<file path="config.mk">
export PLATFORM = ihp-sg13g2
export DESIGN_NAME = alu_cmd_seq
export DESIGN_NICKNAME = d
export VERILOG_FILES = /design/src/rtl/alu_cmd_seq_pkg.sv /design/src/rtl/alu_cmd_seq_alu_8bit.sv /design/src/rtl/alu_cmd_seq.sv
export SDC_FILE = /design/constraint.sdc
export NUM_CORES = 1
export LEC_CHECK = 0
export ABC_AREA = 1
export BUFFER_PORTS_ARGS = -buffer_cell sg13g2_buf_2
export CORE_MARGIN = 17
export CORE_UTILIZATION = 23
export DETAILED_ROUTE_END_ITERATION = 10
export HOLD_SLACK_MARGIN = 0.05
export PLACE_DENSITY = 0.38
export SYNTH_ARGS = -nofsm -noshare
export SYNTH_HDL_FRONTEND = slang
export SYNTH_HIERARCHICAL = 1
export SYNTH_SLANG_ARGS = --single-unit
export TNS_END_PERCENT = 100
</file>
<file path="constraint.sdc">
create_clock -name clk -period 1.5 [get_ports clk]
set_input_delay 0.3 -clock clk [delete_from_list [all_inputs] [get_ports clk]]
set_output_delay 0.3 -clock clk [all_outputs]
set_load 0.03 [all_outputs]
</file>
<file path="src/rtl/alu_cmd_seq_pkg.sv">
// Shared constants for the command-sequenced ALU: data width, opcodes and FSM states.
package alu_cmd_seq_pkg;

    localparam int unsigned DATA_W = 8;

    localparam logic [1:0] OP_ADD = 2'b00;
    localparam logic [1:0] OP_SUB = 2'b01;
    localparam logic [1:0] OP_AND = 2'b10;
    localparam logic [1:0] OP_OR  = 2'b11;

    typedef enum logic [1:0] {
        StIdle   = 2'b00,
        StExec   = 2'b01,
        StResult = 2'b10
    } state_t;

endpackage

</file>
<file path="src/rtl/alu_cmd_seq_alu_8bit.sv">
// Combinational 8-bit ALU: add/sub produce a 9-bit result whose top bit is carry/borrow.
module alu_8bit
    import alu_cmd_seq_pkg::*;
(
    input  logic [1:0]        op,
    input  logic [DATA_W-1:0] a,
    input  logic [DATA_W-1:0] b,
    output logic [DATA_W-1:0] y,
    output logic              carry,
    output logic              zero
);

    logic [DATA_W:0] wide;

    always_comb begin
        wide = '0;
        unique case (op)
            OP_ADD: wide = {1'b0, a} + {1'b0, b};
            OP_SUB: wide = {1'b0, a} - {1'b0, b};
            OP_AND: wide = {1'b0, a & b};
            OP_OR:  wide = {1'b0, a | b};
        endcase
    end

    assign y     = wide[DATA_W-1:0];
    assign carry = wide[DATA_W];
    assign zero  = (y == '0);

endmodule

</file>
<file path="src/rtl/alu_cmd_seq.sv">
// Command sequencer: accepts one ALU command, executes it, holds the result until
// it is consumed. All outputs come straight from registers.
module alu_cmd_seq
    import alu_cmd_seq_pkg::*;
(
    input  logic              clk,
    input  logic              rst,
    input  logic              cmd_valid,
    output logic              cmd_ready,
    input  logic [1:0]        cmd_op,
    input  logic [DATA_W-1:0] cmd_a,
    input  logic [DATA_W-1:0] cmd_b,
    input  logic              cmd_use_acc,
    output logic              res_valid,
    input  logic              res_ready,
    output logic [DATA_W-1:0] res_y,
    output logic              res_carry,
    output logic              res_zero,
    output logic [DATA_W-1:0] acc,
    output logic [DATA_W-1:0] res_count
);

    state_t            state;
    logic [1:0]        op_q;
    logic [DATA_W-1:0] a_q;
    logic [DATA_W-1:0] b_q;

    logic [DATA_W-1:0] alu_y;
    logic              alu_carry;
    logic              alu_zero;

    alu_8bit u_alu (
        .op    (op_q),
        .a     (a_q),
        .b     (b_q),
        .y     (alu_y),
        .carry (alu_carry),
        .zero  (alu_zero)
    );

    // cmd_ready is kept high exactly while in StIdle, so cmd_valid alone qualifies acceptance.
    always_ff @(posedge clk or posedge rst) begin
        if (rst) begin
            state     <= StIdle;
            cmd_ready <= 1'b1;
            res_valid <= 1'b0;
            op_q      <= OP_ADD;
            a_q       <= '0;
            b_q       <= '0;
            res_y     <= '0;
            res_carry <= 1'b0;
            res_zero  <= 1'b0;
            acc       <= '0;
            res_count <= '0;
        end else begin
            case (state)
                StIdle: begin
                    if (cmd_valid) begin
                        op_q      <= cmd_op;
                        a_q       <= cmd_use_acc ? acc : cmd_a;
                        b_q       <= cmd_b;
                        cmd_ready <= 1'b0;
                        state     <= StExec;
                    end
                end
                StExec: begin
                    res_y     <= alu_y;
                    res_carry <= alu_carry;
                    res_zero  <= alu_zero;
                    acc       <= alu_y;
                    res_valid <= 1'b1;
                    state     <= StResult;
                end
                StResult: begin
                    if (res_ready) begin
                        res_valid <= 1'b0;
                        cmd_ready <= 1'b1;
                        res_count <= res_count + 8'd1;
                        state     <= StIdle;
                    end
                end
                default: begin
                    state     <= StIdle;
                    cmd_ready <= 1'b1;
                    res_valid <= 1'b0;
                end
            endcase
        end
    end

endmodule

</file>
==> reports/results.txt <==
Top Metal Used = Metal4
Root Buffer = buf_4
Share of layout cells above drive strength 1 = 26.7%
Critical path arrival = 1.74 ns
Via density = 5.23
Max-slew violations = 0
Worst slack, placed = -0.141 ns
Tightest Pin Transition = 0.316 ns
Synthesized area = 0.00426 sq mm
Crit-path cells = buf_8 -> o21ai_1 -> xnor2_1 -> nor2_1 -> o21ai_1 -> nand2_2 -> nand2_2 -> nand2_2 -> nand2_2 -> nand2_2 -> buf_1 -> nand3_1 -> nand3_1 -> nand2_2 -> buf_1 -> buf_1 -> mux2_1
Site Rows = 35
IO Pins = 51
Post-route core utilization = 28.9%
Register bit total from synthesis = 40
Die Ht = 170 microns
DR DRC count = 0
Clock period minus worst slack = 1.63 ns
Drt wl/cell = 22.9 microns
Crit share post-route = 109%
Final antenna-violating net count = 0
First-pass GRT wire length = 13700 microns
Path type of the worst setup path = flop to flop
# fillers = 1270
Final GP Congestion = 0.521
Critical Path Max Stage Delay = 0.20 ns
Crit-path leading delay family = simple AND/OR/NAND/NOR gates
Post-synthesis sequential area ratio = 46.0%
Cell mode on critical path = nand2_2
Req. time, crit path = 1.61 ns
Total die area = 0.0289 sq mm
Max-fanout violation count = 0
Setup-failing EPs final = 4
Number of synthesis warnings = 4
Worst hold slack = 0.258 ns
CTS buffer count = 9
Metal2 WL = 4720 microns
Total number of vias = 1962
Fin Setup TNS = -0.439 ns
Clock sinks = 40
CTS H-tree depth = 3
Unrepaired setup endpoints after global routing = true
Avg Inst Size Synth = 15.8 sq um
HP Class = primary input to flop
Chip width = 170 microns
Crit path max fanout = 4
Worst-case clock buffer depth = 2
CTS Hold Bufs = 0
Setup crit end kind = flop
Slowest cell on the critical path = dfrbpq_2
Cell count after synthesis = 269
DR WL Metal4 = 31 microns
Metal3 WL = 3840 microns
Initial antenna violation count = 0
DR pass1 iterations = 4
Mapped Nets = 292
Layout Nets = 393
Final Skew = 0.00417 ns
Clock-pin slew on the worst setup and hold paths = 0.05 ns
Sum of buffers and inverters on the critical path = 4
Starting Density = 23.8%
Startpoint types = flop
Flop2flop setup slack = -0.13 ns
Failing checks = negative setup slack
Netlist cell types = 26
Slew headroom = 87.4%
Worst Slack Setup Final = -0.132 ns
Synthesis-to-layout area growth = 21.5%
Status = finished with violations
Max Cap Viol = 0
F_max = 613 MHz
Tapcell Cnt = 0
Port bufs = 50
Final HPWL DP = 6850 microns
Clock Latency Late Sink = 0.23 ns
TritonCTS clock tree = done
GRT Util Overall = 4.28%
Largest net degree at the start of global routing = 9
Routed WL = 8590 microns
Grt ovf = 0
Core Area = 0.0179 sq mm
# diodes = 0
Vias in the first global route = 2147
Final Hold Viols = 0
Detailed router's first-iteration violation count = 74
## registers in the layout (all words and copies together), names as in the netlist
register and cells:
res_zero 1, res_valid 1, b_q 8, res_carry 1, op_q 2, acc 8, state 2, cmd_ready 1
res_count 8, a_q 8
## cell usage after synthesis
master | n | area share, %
and2_1 | 1 | 0.21
buf_1 | 10 | 1.7
xnor2_1 | 13 | 4.4
a21o_1 | 2 | 0.60
nor2_2 | 3 | 0.77
nor3_2 | 2 | 0.77
dfrbpq_1 | 40 | 46
nand4_1 | 3 | 0.77
nor3_1 | 1 | 0.21
inv_4 | 2 | 0.51
xor2_1 | 4 | 1.4
nand3_1 | 12 | 2.6
nand2_1 | 28 | 4.8
a21oi_2 | 2 | 0.68
nor2_1 | 14 | 2.4
buf_8 | 3 | 1.7
nor2b_2 | 2 | 0.60
nand2b_1 | 15 | 3.2
o21ai_1 | 22 | 4.7
a21oi_1 | 15 | 3.2
buf_4 | 1 | 0.34
nand2_2 | 16 | 4.1
mux2_1 | 20 | 8.5
inv_1 | 29 | 3.7
a22oi_1 | 8 | 2.0
nor2b_1 | 1 | 0.21
## through the flow
step	cell area (sq um)	std cells
after floorplan	4260	269
after global placement	4860	346
after detailed placement	4860	346
after CTS	5120	369
after global routing	5170	375
final	5170	375
## logic make-up after synthesis
family / count (synthesis) / synth area share (%)
AO/OA/AOI/OAI: 49 / 11.2
XOR/XNOR: 17 / 5.80
buffers and inverters: 45 / 7.93
flip-flops: 40 / 46.0
multiplexers: 20 / 8.52
AND/OR/NAND/NOR: 98 / 20.5
## layout by cell type, fill, tap and decap left out, drive strengths merged, types with 4 or more instances in the layout
master	instances
nand2	44
mux2	20
nor2	17
xor2	4
a22oi	8
buf	120
a21oi	17
nand2b	15
o21ai	22
nand3	12
xnor2	13
inv	31
dfrbpq	40
## layout make-up
class	instances	area, sq um	share of cell area [%]
multi-input cells	184	1970	38.1
inverters	31	183	3.54
clock buffers	16	181	3.51
flip-flops and latches	40	1970	38.0
repair buffers	104	871	16.8
## per-layer routing
metal	global-route usage, %	vias up
Metal5	0	-
Metal4	0	0
Metal3	7.23	6
Metal2	10.2	838
Metal1	-	1118
## path summary, 6_finish.rpt
kind,start,endpoint,cells past startpoint
hold / removal,cmd_b[5],b_q[5],2
min in group asynchronous,rst,b_q[1],2
max in group asynchronous,rst,res_count[5],4
hold reg to reg,res_count[3],res_count[3],1
setup / recovery,b_q[0],acc[6],17
setup reg to reg,b_q[0],acc[6],17
## repair_timing
action	CTS	global route
resized for setup	6	3
setup buffers	7	6
pin swaps	9	11
setup endpoints to repair	5	6
Power is not shown: default switching activity piles up to over one toggle a cycle in this logic, so the estimate is an artifact.
